File: src/rtl/memory_stage_hs.sv
// memory_stage_hs -- memory access stage between execute and writeback.
//
// Purpose: turns one instruction from execute into a result for writeback.
// Non-memory instructions pass alu_result through with one cycle of latency.
// Loads and stores of byte/half/word(/double) size are checked for
// legality, then issued to a variable-latency memory over a req/ack
// handshake. The stage stalls upstream while the access is outstanding.
//
// Ports:
//   clk, rst        clock, synchronous active-high reset
//   valid_in        instruction present this cycle (held by upstream while stall=1)
//   alu_result      effective address, or pass-through result
//   reg_data        store source data
//   mem_op          2'd0 skip, 2'd1 load, 2'd2 store (2'd3 reserved, treated as skip)
//   mem_size        00 byte, 01 half, 10 word, 11 double (double only when XLEN=64)
//   mem_unsigned    1 = zero-extend loads, 0 = sign-extend loads
//   stall           combinational: upstream must hold its inputs
//   mem_req/mem_we/mem_addr/mem_wdata/mem_wstrb   registered memory request
//   mem_ack, mem_rdata                           memory completion and read data
//   valid_out       one-cycle result pulse
//   write_out       writeback value, held until the next result
//   fault           accompanies valid_out: misaligned, illegal size or timeout
//   dbg_state       FSM state for observation: 0 = IDLE, 1 = BUSY
//
// Handshake: the memory holds a request for every cycle mem_req=1; the cycle
// in which mem_ack=1 completes it. Every mem_* output is stable from the
// request until that ack cycle. mem_ack is ignored outside BUSY.
//
// Optional feature (macro MEM_TIMEOUT_EN): when defined, a request that sees
// no ack for MAX_WAIT BUSY cycles is abandoned and reported with fault=1.
module memory_stage_hs #(
    parameter int XLEN     = 32,
    parameter int ADDR_W   = 32,
    parameter int MAX_WAIT = 15
) (
    input  logic                clk,
    input  logic                rst,
    input  logic                valid_in,
    input  logic [XLEN-1:0]     alu_result,
    input  logic [XLEN-1:0]     reg_data,
    input  logic [1:0]          mem_op,
    input  logic [1:0]          mem_size,
    input  logic                mem_unsigned,
    output logic                stall,
    output logic                mem_req,
    output logic                mem_we,
    output logic [ADDR_W-1:0]   mem_addr,
    output logic [XLEN-1:0]     mem_wdata,
    output logic [XLEN/8-1:0]   mem_wstrb,
    input  logic                mem_ack,
    input  logic [XLEN-1:0]     mem_rdata,
    output logic                valid_out,
    output logic [XLEN-1:0]     write_out,
    output logic                fault,
    output logic                dbg_state
);

    localparam int NB    = XLEN / 8;
    localparam int OFF_W = $clog2(NB);

    localparam logic [1:0] MEM_LOAD_OP  = 2'd1;
    localparam logic [1:0] MEM_STORE_OP = 2'd2;

    localparam logic [XLEN-1:0] ONE_X  = 1;
    localparam logic [NB-1:0]   ONE_NB = 1;

    typedef enum logic {IDLE = 1'b0, BUSY = 1'b1} state_t;

    state_t              state_q, state_d;
    logic                mem_req_q, mem_req_d;
    logic                mem_we_q, mem_we_d;
    logic [ADDR_W-1:0]   mem_addr_q, mem_addr_d;
    logic [XLEN-1:0]     mem_wdata_q, mem_wdata_d;
    logic [NB-1:0]       mem_wstrb_q, mem_wstrb_d;
    logic                valid_out_q, valid_out_d;
    logic [XLEN-1:0]     write_out_q, write_out_d;
    logic                fault_q, fault_d;
    logic [OFF_W-1:0]    off_q, off_d;
    logic [1:0]          size_q, size_d;
    logic                uns_q, uns_d;

    // Request decode (IDLE side)
    logic                is_mem;
    logic                size_ok;
    logic                misaligned;
    logic                legal;
    logic [OFF_W-1:0]    req_off;
    logic [3:0]          size_bytes;
    logic [OFF_W-1:0]    align_mask;
    logic [ADDR_W-1:0]   addr_ext;
    logic [NB-1:0]       strb;
    logic [XLEN-1:0]     chunk;
    logic [XLEN-1:0]     wdata_rep;
    int                  sb;

    // Load return path (BUSY side)
    logic [3:0]          ld_bytes;
    logic [XLEN-1:0]     shifted;
    logic [XLEN-1:0]     ld_mask;
    logic [XLEN-1:0]     sign_tmp;
    logic                ld_sign;
    logic [XLEN-1:0]     load_val;

    // Reserved encoding 2'd3 falls through as a pass-through instruction.
    assign is_mem     = valid_in & ((mem_op == MEM_LOAD_OP) | (mem_op == MEM_STORE_OP));
    assign size_ok    = !((mem_size == 2'd3) && (XLEN == 32));
    assign req_off    = alu_result[OFF_W-1:0];
    assign size_bytes = 4'd1 << mem_size;
    assign align_mask = OFF_W'(size_bytes - 4'd1);
    assign misaligned = |(req_off & align_mask);
    assign legal      = size_ok & ~misaligned;

    assign stall = (state_q == BUSY) | ((state_q == IDLE) & is_mem & legal);

    assign addr_ext = ADDR_W'(alu_result);

    // A shift by the full vector width yields zero, so subtracting one gives
    // an all-ones mask for the widest access without a special case.
    assign strb = ((ONE_NB << size_bytes) - ONE_NB) << req_off;

    always_comb begin
        sb        = int'(size_bytes);
        chunk     = reg_data & ((ONE_X << {size_bytes, 3'b000}) - ONE_X);
        wdata_rep = '0;
        for (int i = 0; i < NB; i++) begin
            if ((i % sb) == 0) begin
                wdata_rep = wdata_rep | (chunk << (8 * i));
            end
        end
    end

    always_comb begin
        ld_bytes = 4'd1 << size_q;
        shifted  = mem_rdata >> {off_q, 3'b000};
        ld_mask  = (ONE_X << {ld_bytes, 3'b000}) - ONE_X;
        sign_tmp = shifted >> ({ld_bytes, 3'b000} - 7'd1);
        ld_sign  = sign_tmp[0] & ~uns_q;
        load_val = (shifted & ld_mask) | (ld_sign ? ~ld_mask : '0);
    end

`ifdef MEM_TIMEOUT_EN
    localparam int CNT_W = $clog2(MAX_WAIT + 1);
    logic [CNT_W-1:0] cnt_q, cnt_d;
    logic             timeout;
    // Reaching MAX_WAIT on this cycle's increment ends the wait.
    assign timeout = (cnt_q == CNT_W'(MAX_WAIT - 1));
`endif

    always_comb begin
        state_d     = state_q;
        mem_req_d   = mem_req_q;
        mem_we_d    = mem_we_q;
        mem_addr_d  = mem_addr_q;
        mem_wdata_d = mem_wdata_q;
        mem_wstrb_d = mem_wstrb_q;
        valid_out_d = 1'b0;
        write_out_d = write_out_q;
        fault_d     = fault_q;
        off_d       = off_q;
        size_d      = size_q;
        uns_d       = uns_q;
`ifdef MEM_TIMEOUT_EN
        cnt_d       = '0;
`endif
        case (state_q)
            IDLE: begin
                if (valid_in) begin
                    if (!is_mem) begin
                        valid_out_d = 1'b1;
                        write_out_d = alu_result;
                        fault_d     = 1'b0;
                    end else if (!legal) begin
                        valid_out_d = 1'b1;
                        write_out_d = '0;
                        fault_d     = 1'b1;
                    end else begin
                        state_d     = BUSY;
                        mem_req_d   = 1'b1;
                        mem_we_d    = (mem_op == MEM_STORE_OP);
                        mem_addr_d  = addr_ext & ~ADDR_W'(NB - 1);
                        mem_wdata_d = (mem_op == MEM_STORE_OP) ? wdata_rep : '0;
                        mem_wstrb_d = (mem_op == MEM_STORE_OP) ? strb : '0;
                        off_d       = req_off;
                        size_d      = mem_size;
                        uns_d       = mem_unsigned;
                    end
                end
            end
            BUSY: begin
                if (mem_ack) begin
                    state_d     = IDLE;
                    mem_req_d   = 1'b0;
                    mem_we_d    = 1'b0;
                    valid_out_d = 1'b1;
                    fault_d     = 1'b0;
                    write_out_d = mem_we_q ? '0 : load_val;
                end
`ifdef MEM_TIMEOUT_EN
                else if (timeout) begin
                    state_d     = IDLE;
                    mem_req_d   = 1'b0;
                    mem_we_d    = 1'b0;
                    valid_out_d = 1'b1;
                    fault_d     = 1'b1;
                    write_out_d = '0;
                end else begin
                    cnt_d = cnt_q + 1'b1;
                end
`endif
            end
            default: state_d = IDLE;
        endcase
    end

    always_ff @(posedge clk) begin
        if (rst) begin
            state_q     <= IDLE;
            mem_req_q   <= 1'b0;
            mem_we_q    <= 1'b0;
            mem_addr_q  <= '0;
            mem_wdata_q <= '0;
            mem_wstrb_q <= '0;
            valid_out_q <= 1'b0;
            write_out_q <= '0;
            fault_q     <= 1'b0;
            off_q       <= '0;
            size_q      <= '0;
            uns_q       <= 1'b0;
`ifdef MEM_TIMEOUT_EN
            cnt_q       <= '0;
`endif
        end else begin
            state_q     <= state_d;
            mem_req_q   <= mem_req_d;
            mem_we_q    <= mem_we_d;
            mem_addr_q  <= mem_addr_d;
            mem_wdata_q <= mem_wdata_d;
            mem_wstrb_q <= mem_wstrb_d;
            valid_out_q <= valid_out_d;
            write_out_q <= write_out_d;
            fault_q     <= fault_d;
            off_q       <= off_d;
            size_q      <= size_d;
            uns_q       <= uns_d;
`ifdef MEM_TIMEOUT_EN
            cnt_q       <= cnt_d;
`endif
        end
    end

    assign mem_req   = mem_req_q;
    assign mem_we    = mem_we_q;
    assign mem_addr  = mem_addr_q;
    assign mem_wdata = mem_wdata_q;
    assign mem_wstrb = mem_wstrb_q;
    assign valid_out = valid_out_q;
    assign write_out = write_out_q;
    assign fault     = fault_q;
    assign dbg_state = (state_q == BUSY);

endmodule

File: config.mk
export PLATFORM = asap7
export DESIGN_NAME = memory_stage_hs
export DESIGN_NICKNAME = d
export VERILOG_FILES = /design/src/rtl/memory_stage_hs.sv
export SDC_FILE = /design/constraint.sdc
export NUM_CORES = 1
export LEC_CHECK = 0
export BUFFER_PORTS_ARGS = -buffer_cell BUFx2_ASAP7_75t_R
export CAP_MARGIN = 20
export CORE_MARGIN = 1
export CORE_UTILIZATION = 52
export CORNER = WC
export CTS_CLUSTER_SIZE = 25
export DETAILED_ROUTE_END_ITERATION = 7
export HOLD_SLACK_MARGIN = 5.0
export MAX_ROUTING_LAYER = M5
export PLACE_DENSITY = 0.83
export SLEW_MARGIN = 20
export SYNTH_ARGS = -nofsm -noshare
export SYNTH_HDL_FRONTEND = slang
export SYNTH_SLANG_ARGS = --single-unit
File: constraint.sdc
# times in ps, capacitances in fF
create_clock -name clk -period 730 [get_ports clk]
set_input_delay 73 -clock clk [delete_from_list [all_inputs] [get_ports clk]]
set_output_delay 73 -clock clk [all_outputs]
set_load 3 [all_outputs]
==> impl_metrics.yaml, run 1 <==
clocking:
  postCtsSetupRepairBufs: 0
  clk_root_buffer_cell: "BUFx4_ASAP7_75t_R"
  cts-hold-fix-buffers: 0
  cts_resized: 0
  tritoncts: "built"
  path_clk_slew_ps: 51
  cts_htree_levels: 3
  numCtsBuffers: 9
  max-clock-path-buffers: 2
  clkSinkCount: 108
  insertion_delay_ps: 101
floorplanning:
  std_cell_rows: 49
  ios: 211
  die_h_um: 15.51
  placeableCoreArea_sq_um: 177.9
  floorplan.die.width_um: 15.51
  die_area_sq_um: 240.5
  initial_core_util_pct: 53.34
synthesis:
  synth.avg_cell_area_sq_um: 0.1130
  ys_types: 33
  ys.warnings.count: 1
  syn_area_sq_um: 94.89
  synthesis.instances: 840
  postSynthRegisterBits: 108
  synth_seq_area_share_pct: 33.19
timing:
  clock.fmax_ghz: 1.776
  setup_tns_ps: 0
  final.period_utilization_pct: 77.11
  grt_setup_unrepaired: "false"
  timing.final.crit_period_ps: 562.9
  fin_skew_ps: 7.902
  hold_viol_final: 0
  relSlewSlack_pct: 25.10
  slew_viol_final: 0
  setup_viol_count_final: 0
  tightestPinTransition_ps: 239.7
pwr:
  vdd_ir_drop_max_mv: 1.261
  powerDensity_nw_per_um2: 3283
  static-leakage-power_nw: 1345
placement:
  dpl-instance-area_sq_um: 103.5
  port-buffer-count: 208
  dpl.hpwl_um: 1714
  final_weighted_congestion_in_routability_driven_placement: 0.6022
  placed_cells_incl_taps: 1018
critical_path:
  start_kind: "register"
  crit_family: "simple AND/OR/NAND/NOR gates"
  worstPathArrival_ps: 642
  timing.critical_path.cells: "INVx2, OR5x1, BUFx6f, AND3x2, OA22x2, OA21x2"
  critical_path_class: "reg2reg"
  cp_num_buf_inv: 2
  cpMaxStageDelayCell: "AND3x2_ASAP7_75t_R"
  crit_path_max_incr_delay_ps: 131
  setup.worst_path.end_class: "register"
  crit_required_ps: 809
  critical_path.max_fanout: 85
final_layout:
  finalInstanceArea_sq_um: 106.1
  post_route_cells_drive_above_1_share_pct: 49.36
  layout.nets: 1036
  antenna_cells: 0
  finalNonFillerCells: 1034
  syn_to_final_growth_pct: 11.86
  layout.cells.most_common: "BUFx2_ASAP7_75t_R"
  mostFrequentLayoutCells: "217 x BUFx2_ASAP7_75t_R, 128 x INVx1_ASAP7_75t_R, 109 x AO21x1_ASAP7_75t_R"
min_path:
  hold_path.class: "in2reg"
drt:
  vias: 7569
  drcViolationCount: 0
  detail-route-antenna-nets: 0
  vias_per_instance: 7.320
  drtIter0Drc: 245
  detailedRoute.firstPassIterationCount: 4
  routedWlPerCell_um: 2.198
  drt_wl_total_um: 2273
global_routing:
  first_global_vias: 6738
  overflow: 0
  globalRouteTotalUtil_pct: 14.53
  grt_max_degree: 87
  global_route_wire_length_before_repair_um: 3461
outcome:
  status: "complete, no violations"
run:
  max_cap_viols: 0
## final timing paths
kind | start | endpoint | slack, ps | depth (start not counted)
worst max-delay path | dbg_state$_SDFF_PP0_ | write_out[9]$_SDFFE_PP0P_ | 167 | 6
worst min register to register | mem_req$_SDFFE_PP0P_ | mem_req$_SDFFE_PP0P_ | 80 | 1
worst max register to register | dbg_state$_SDFF_PP0_ | write_out[9]$_SDFFE_PP0P_ | 167 | 6
worst min-delay path | mem_unsigned | uns_q$_SDFFE_PP0P_ | 14 | 2
## metrics by stage
| stage | utilization [%] | setup WS [ps] | total power [W] | hold slack, ps |
|---|---|---|---|---|
| after floorplan | - | 256.9 | 0.0002505 | 75.99 |
| after global placement | 57.95 | 144.5 | 0.0002673 | 79.14 |
| after detailed placement | 58.18 | 136.6 | 0.0002691 | 79.82 |
| after CTS | 59.66 | 164.2 | 0.0003481 | 11.31 |
| after global routing | 59.67 | 145.7 | 0.0003576 | 7.879 |
| final | 59.67 | 167.1 | 0.0003484 | 13.85 |
## cell usage after synthesis
cell | count | area share, %
AND2x2_ASAP7_75t_R | 51 | 4.7
AND3x1_ASAP7_75t_R | 10 | 0.92
AND3x2_ASAP7_75t_R | 1 | 0.11
AND4x1_ASAP7_75t_R | 3 | 0.32
AND5x1_ASAP7_75t_R | 1 | 0.12
AO211x2_ASAP7_75t_R | 3 | 0.74
AO21x1_ASAP7_75t_R | 109 | 10
AO221x1_ASAP7_75t_R | 24 | 3.7
AO222x2_ASAP7_75t_R | 1 | 0.18
AO22x1_ASAP7_75t_R | 7 | 0.97
AO32x1_ASAP7_75t_R | 9 | 1.1
AOI21x1_ASAP7_75t_R | 4 | 0.49
BUFx2_ASAP7_75t_R | 117 | 9.0
BUFx3_ASAP7_75t_R | 22 | 2.0
BUFx4f_ASAP7_75t_R | 1 | 0.12
BUFx6f_ASAP7_75t_R | 1 | 0.15
DFFHQNx1_ASAP7_75t_R | 108 | 33
INVx1_ASAP7_75t_R | 129 | 5.9
INVx2_ASAP7_75t_R | 1 | 0.061
NAND2x1_ASAP7_75t_R | 26 | 2.4
NAND3x1_ASAP7_75t_R | 1 | 0.17
NOR2x1_ASAP7_75t_R | 27 | 2.5
OA211x2_ASAP7_75t_R | 91 | 11
OA21x2_ASAP7_75t_R | 24 | 2.6
OA22x2_ASAP7_75t_R | 9 | 1.4
OAI21x1_ASAP7_75t_R | 3 | 0.37
OR2x2_ASAP7_75t_R | 42 | 3.9
OR3x1_ASAP7_75t_R | 2 | 0.18
OR4x1_ASAP7_75t_R | 9 | 0.97
OR5x1_ASAP7_75t_R | 1 | 0.12
TIELOx1_ASAP7_75t_R | 1 | 0.046
XNOR2x2_ASAP7_75t_R | 1 | 0.17
XOR2x2_ASAP7_75t_R | 1 | 0.17
## cell families after synthesis
logic type	count (synthesis)	synth area share [%]
AOI/OAI and AO/OA	284	32.74
and+or+nand+nor	174	16.38
buffers and inverters	271	17.30
other	1	0.04610
DFF	108	33.19
xor gates and xnor gates	2	0.3380
## sequential cells by signal, indices dropped and copies added (netlist names)
signal	count
valid_out	1
mem_wstrb	4
mem_wdata	32
uns_q	1
mem_req	1
fault	1
mem_we	1
write_out	32
mem_addr	30
dbg_state	1
off_q	2
size_q	2
## area by class of cell
| type | instances | area, sq um |
|---|---|---|
| tie cells | 2 | 0.08748 |
| inverters | 130 | 5.730 |
| well taps | 98 | 2.858 |
| clock buffers | 11 | 1.429 |
| multi-input cells | 460 | 46.93 |
| repair buffers | 220 | 16.40 |
| fillers | 967 | 71.75 |
| clock inverters | 5 | 1.210 |
| flip-flops and latches | 108 | 31.49 |
## routing by layer
metal / up-vias / wire length [um] / GRT usage (%)
M1: 2938 / - / -
M7: - / 0 / -
M4: 135 / 267 / 3.799
M2: 3885 / 848 / 25.38
M5: 0 / 143 / 4.892
M6: 0 / 0 / -
M3: 611 / 1014 / 20.79
## power breakdown
group | total, W | leakage, nW | internal [W] | switching (W)
Sequential | 0.000157 | 287 | 0.000153 | 0.00000426
Combinational | 0.000106 | 1020 | 0.0000515 | 0.0000538
Clock | 0.0000847 | 35.7 | 0.0000338 | 0.0000508
Note: power is estimated with default switching activity, not from simulation.
==> run 2, diff against run 1 <==
CORE_UTILIZATION = 49   (was 52)
PLACE_DENSITY = 0.82   (was 0.83)
clock period = 510 ps   (was 730 ps; I/O delays follow)
==> impl_metrics.yaml, run 2 (synthesis results as in run 1) <==
final_layout:
  syn_to_final_growth_pct: 12.98
  mostFrequentLayoutCells: "228 x BUFx2_ASAP7_75t_R, 128 x INVx1_ASAP7_75t_R, 109 x AO21x1_ASAP7_75t_R"
  layout.nets: 1053
  finalInstanceArea_sq_um: 107.2
  layout.cells.most_common: "BUFx2_ASAP7_75t_R"
  post_route_cells_drive_above_1_share_pct: 50.37
  antenna_cells: 0
drt:
  drt_wl_total_um: 2283
  detail-route-antenna-nets: 0
  detailedRoute.firstPassIterationCount: 4
  routedWlPerCell_um: 2.164
  wl_m4_um: 289
  drcViolationCount: 0
  vias: 7570
  dr_wl_m3_um: 993
  drtIter0Drc: 199
  m2Wirelength_um: 836
  vias_per_instance: 7.175
pwr:
  switchingPower_w: 0.0001564
  power_frac_clock_pct: 22.1
  static-leakage-power_nw: 1367
  powerDensity_nw_per_um2: 4529
  finalPower_w: 0.0004855
  sequentialPowerShare_pct: 46.4
  power.share.switching_pct: 32.21
  p_int_w: 0.0003278
  vdd_ir_drop_max_mv: 1.509
  comb_power_share_pct: 31.6
outcome:
  status: "complete, no violations"
critical_path:
  worstPathArrival_ps: 536
  cp_num_buf_inv: 2
  critical_path_class: "reg2reg"
  crit_required_ps: 589
  crit_path_max_incr_delay_ps: 102
  start_kind: "register"
  rr_endpoint: "mem_wdata[25]$_SDFFE_PP0P_"
  r2r_slack_ps: 53
  reg2reg_depth: 6
  critical_path.reg2reg.startpoint: "dbg_state$_SDFF_PP0_"
  path_depth: 6
  setup.worst_path.end_class: "register"
  crit_path_from: "dbg_state$_SDFF_PP0_"
  timing.critical_path.cells: "INVx2, OR5x1, BUFx3, OR4x1, OA21x2, NOR2x1"
  crit_family: "simple AND/OR/NAND/NOR gates"
  critical_path.max_fanout: 41
  crit_end: "mem_wdata[25]$_SDFFE_PP0P_"
  cpMaxStageDelayCell: "DFFHQNx1_ASAP7_75t_R"
clocking:
  postCtsSetupRepairBufs: 0
  clkSinkCount: 108
  insertion_delay_ps: 99
  clk_root_buffer_cell: "BUFx4_ASAP7_75t_R"
  cts_htree_levels: 3
  tritoncts: "built"
  numCtsBuffers: 9
  max-clock-path-buffers: 2
  path_clk_slew_ps: 50
run:
  max_cap_viols: 0
floorplanning:
  std_cell_rows: 51
  floorplan.die.width_um: 15.92
  initial_core_util_pct: 49.65
  die_area_sq_um: 253.3
  die_h_um: 15.92
  ios: 211
  placeableCoreArea_sq_um: 191.1
timing:
  grt_setup_unrepaired: "false"
  relSlewSlack_pct: 43.48
  post-route-worst-setup-slack_ps: 52.78
  holdWs_ps: 10.15
  setup_viol_count_final: 0
  clock.fmax_ghz: 2.187
  timing.final.crit_period_ps: 457.2
  final.period_utilization_pct: 89.65
  setup_tns_ps: 0
  hold_viol_final: 0
  tightestPinTransition_ps: 180.9
  slew_viol_final: 0
  fin_skew_ps: 8.127
global_routing:
  global_route_wire_length_before_repair_um: 3432
  globalRouteTotalUtil_pct: 14.00
  grt_max_degree: 87
  overflow: 0
  first_global_vias: 6812
placement:
  final_weighted_congestion_in_routability_driven_placement: 0.6007
  dpl-instance-area_sq_um: 104.4
  port-buffer-count: 208
  dpl.hpwl_um: 1748
  pre_cts_slack_ps: 18.62
min_path:
  hold_path.class: "in2reg"
-- run 2: layer usage --
layer	part of all wire, %	vias up	track usage, %
M2	37	3888	25.03
M5	7.2	0	4.948
M3	43	583	19.39
M7	0	-	-
M4	13	127	3.739
M6	0	0	-
M1	-	2972	-
-- run 2: area by class of cell --
| class | count | area (sq um) |
|---|---|---|
| fill | 1028 | 83.89 |
| clock inverter | 6 | 1.064 |
| sequential | 108 | 31.51 |
| tie | 2 | 0.08748 |
| timing repair buffer | 237 | 17.92 |
| multi-input combinational | 460 | 46.93 |
| tap | 102 | 2.974 |
| clock buffer | 10 | 0.9914 |
| inverter | 130 | 5.730 |
-- run 2: how the worst min path moves through the flow --
| stage | depth (start not counted) | startpoint | endpoint |
|---|---|---|---|
| 2_1_floorplan | 1 | mem_req$_SDFFE_PP0P_ | mem_req$_SDFFE_PP0P_ |
| 4_1_cts | 3 | valid_in | fault$_SDFFE_PP0P_ |
| 5_1_grt | 3 | valid_in | fault$_SDFFE_PP0P_ |
| 3_3_place_gp | 1 | mem_req$_SDFFE_PP0P_ | mem_req$_SDFFE_PP0P_ |
| 3_5_place_dp | 1 | mem_req$_SDFFE_PP0P_ | mem_req$_SDFFE_PP0P_ |
| 6_report | 3 | valid_in | fault$_SDFFE_PP0P_ |
-- run 2: power by group through the flow --
stage / combinational [W] / sequential, W / clock (W)
2_1_floorplan: 0.000125 / 0.000233 / 0
3_3_place_gp: 0.000151 / 0.000234 / 0
3_5_place_dp: 0.000151 / 0.000234 / 0
4_1_cts: 0.000152 / 0.000225 / 0.000108
5_1_grt: 0.000160 / 0.000226 / 0.000114
6_report: 0.000153 / 0.000225 / 0.000107
-- run 2: timing repair --
action	CTS	global route
hold endpoints to repair	4	0
hold buffers	3	0
gates resized for setup	0	0
-- run 2: tightest hold or removal path, delay by kind of cell --
kind | cells | cell delay (ps)
simple gates | 1 | 25
compound gates | 1 | 34
buf+inv | 1 | 27
-- run 2: per-stage QoR --
step	utilization, %	instances
floorplan	-	841
global placement	54.63	1034
detailed placement	54.63	1034
CTS	55.83	1053
global route	56.10	1055
finish	56.10	1055
==> run 3, diff against run 2 <==
ABC_AREA = 1   (was default)
==> impl_metrics.yaml, run 3 <==
timing:
  slew_viol_final: 0
  grt_setup_unrepaired: "false"
  relSlewSlack_pct: 33.53
  setup_viol_count_final: 0
  clock.fmax_ghz: 2.216
  tightestPinTransition_ps: 212.7
  timing.final.crit_period_ps: 451.3
  setup_tns_ps: 0
  holdWs_ps: 10.23
  final.period_utilization_pct: 88.48
  hold_viol_final: 0
  fin_skew_ps: 7.210
pwr:
  power_frac_clock_pct: 24.3
  p_int_w: 0.0003297
  switchingPower_w: 0.0001556
  powerDensity_nw_per_um2: 4170
  static-leakage-power_nw: 1465
  sequentialPowerShare_pct: 44.6
  power.share.switching_pct: 31.96
  vdd_ir_drop_max_mv: 1.421
  comb_power_share_pct: 31.1
drt:
  vias_per_instance: 6.686
  m2Wirelength_um: 856
  drcViolationCount: 0
  routedWlPerCell_um: 1.961
  drt_wl_total_um: 2314
  wl_m4_um: 276
  detail-route-antenna-nets: 0
  vias: 7889
  detailedRoute.firstPassIterationCount: 3
  drtIter0Drc: 97
  dr_wl_m3_um: 1022
global_routing:
  global_route_wire_length_before_repair_um: 3532
  first_global_vias: 7272
  grt_max_degree: 66
  overflow: 0
  globalRouteTotalUtil_pct: 14.30
clocking:
  cts_htree_levels: 3
  max-clock-path-buffers: 2
  clkSinkCount: 108
  insertion_delay_ps: 99
  tritoncts: "built"
  numCtsBuffers: 9
  clk_root_buffer_cell: "BUFx4_ASAP7_75t_R"
  path_clk_slew_ps: 46
  postCtsSetupRepairBufs: 0
critical_path:
  r2r_slack_ps: 59
  critical_path_class: "reg2reg"
  crit_required_ps: 605
  start_kind: "register"
  setup.worst_path.end_class: "register"
  rr_endpoint: "write_out[9]$_SDFFE_PP0P_"
  worstPathArrival_ps: 547
  critical_path.max_fanout: 15
  critical_path.reg2reg.startpoint: "off_q[0]$_SDFFE_PP0P_"
  crit_end: "write_out[9]$_SDFFE_PP0P_"
  crit_path_from: "off_q[0]$_SDFFE_PP0P_"
  reg2reg_depth: 9
synthesis:
  yosys.cell_count.top_type: "INVx1_ASAP7_75t_R"
  synth-main-ff-cell: "DFFHQNx1_ASAP7_75t_R"
  synth_top_cell_by_area: "DFFHQNx1_ASAP7_75t_R"
  postSynth.asyncResetShare_pct: 0
  syn_area_sq_um: 93.87
  synth_seq_area_share_pct: 33.55
  netlist_top_cells_area: "DFFHQNx1_ASAP7_75t_R 34%, OA21x2_ASAP7_75t_R 8.9%, AOI21x1_ASAP7_75t_R 8.2%, NAND2x1_ASAP7_75t_R 8.1%, OAI21x1_ASAP7_75t_R 6.5%"
  postSynthRegisterBits: 108
  post-synth-top-area-fraction_pct: 33.55
  ys.warnings.count: 1
  netlist_top_cells_count: "137 x INVx1_ASAP7_75t_R, 108 x DFFHQNx1_ASAP7_75t_R, 87 x NAND2x1_ASAP7_75t_R"
  synthesis.instances: 815
  synth.avg_cell_area_sq_um: 0.1152
  ys_types: 27
final_layout:
  post_route_cells_drive_above_1_share_pct: 44.07
  layout.cells.most_common: "BUFx2_ASAP7_75t_R"
  layout.nets: 1180
  syn_to_final_growth_pct: 24.34
  mostFrequentLayoutCells: "304 x BUFx2_ASAP7_75t_R, 135 x INVx1_ASAP7_75t_R, 107 x DFFHQNx1_ASAP7_75t_R"
  antenna_cells: 0
min_path:
  hold_path.class: "in2reg"
  holdCritStartpoint: "alu_result[3]"
floorplanning:
  floorplan.die.width_um: 15.84
  placeableCoreArea_sq_um: 185.9
  die_area_sq_um: 250.9
  ios: 211
  std_cell_rows: 50
  die_h_um: 15.84
  initial_core_util_pct: 50.49
placement:
  dpl.hpwl_um: 1731
  port-buffer-count: 208
  final_weighted_congestion_in_routability_driven_placement: 0.6117
run:
  max_cap_viols: 0
outcome:
  status: "complete, no violations"
[run 3: cell types whose count changed in the layout (fill, tap and decap cells not counted), sizes merged, moves of 16 or more]
| cell | previous run | this run |
|---|---|---|
| OA211 | 91 | 9 |
| OR3 | 2 | 32 |
| AOI21 | 4 | 66 |
| OAI21 | 3 | 52 |
| NOR2 | 27 | 44 |
| OR2 | 42 | 2 |
| BUF | 247 | 323 |
| OA21 | 24 | 82 |
| AOI22 | 0 | 16 |
| AO21 | 109 | 43 |
| NAND2 | 26 | 87 |
| AO221 | 24 | 3 |
[run 3: layer usage]
metal | up-vias | track usage [%] | share of wire [%]
M6 | 0 | - | 0
M3 | 538 | 20.15 | 44
M4 | 123 | 3.737 | 12
M2 | 4102 | 25.33 | 37
M5 | 0 | 4.825 | 6.9
M7 | - | - | 0
M1 | 3126 | - | -
[run 3: how the worst min path moves through the flow]
stage / to / slack, ps / depth (start not counted)
after CTS: write_out[7]$_SDFFE_PP0P_ / 5 / 4
after global routing: mem_addr[14]$_SDFFE_PP0P_ / 5 / 3
after detailed placement: write_out[7]$_SDFFE_PP0P_ / 93 / 3
after global placement: write_out[5]$_SDFFE_PP0P_ / 93 / 3
after floorplan: write_out[7]$_SDFFE_PP0P_ / 60 / 2
final: write_out[3]$_SDFFE_PP0P_ / 10 / 4
[run 3: power groups by stage]
stage	clock, W	sequential [W]	combinational [W]
final	0.000118	0.000217	0.000151
after global routing	0.000125	0.000217	0.000159
after CTS	0.000119	0.000217	0.000149
after detailed placement	0	0.000226	0.000143
after global placement	0	0.000225	0.000142
after floorplan	0	0.000225	0.000110
[run 3: cell families after synthesis]
| logic type | after synthesis | share of synthesized area (%) |
|---|---|---|
| simple gates | 221 | 20.81 |
| buf+inv | 204 | 12.29 |
| other cells | 1 | 0.04660 |
| flops | 108 | 33.55 |
| xor+xnor | 1 | 0.1864 |
| compound gates | 280 | 33.12 |
[run 3: cell type report]
| class | count | area, sq um |
|---|---|---|
| fillers | 986 | 69.18 |
| multi-input cells | 502 | 50.80 |
| flip-flops and latches | 108 | 31.51 |
| repair buffers | 311 | 23.11 |
| inverters | 141 | 6.328 |
| well taps | 100 | 2.916 |
| clock buffers | 12 | 1.633 |
| clock inverters | 4 | 0.3353 |
| tie cells | 2 | 0.08748 |
[run 3: through the flow]
stage	worst slack [ps]	instance area [sq um]	power, W	cells	util [%]
floorplan	99.50	93.91	0.0003349	816	-
global route	35.02	116.7	0.0005008	1180	62.78
detailed placement	55.15	109.1	0.0003687	1087	58.71
global placement	61.47	109.1	0.0003678	1087	58.71
CTS	63.55	114.7	0.0004848	1152	61.69
finish	58.74	116.7	0.0004867	1180	62.78
[run 3: critical path, cell delays in order (launching register included)]
cell                  delay, ps
DFFHQNx2_ASAP7_75t_R        130
AND2x2_ASAP7_75t_R           54
NAND2x1_ASAP7_75t_R          26
OR2x2_ASAP7_75t_R            36
NAND2x1_ASAP7_75t_R          14
OAI21x1_ASAP7_75t_R          59
BUFx6f_ASAP7_75t_R           59
OAI21x1_ASAP7_75t_R          22
NAND2x1_ASAP7_75t_R          25
AOI21x1_ASAP7_75t_R          20
[run 3: what timing repair did]
item / 4_1_cts / 5_1_grt
hold buffers: 49 / 28
resized for setup: 0 / 0
endpoints found under the hold margin: 63 / 31
endpoints found under the setup margin: 0 / 0
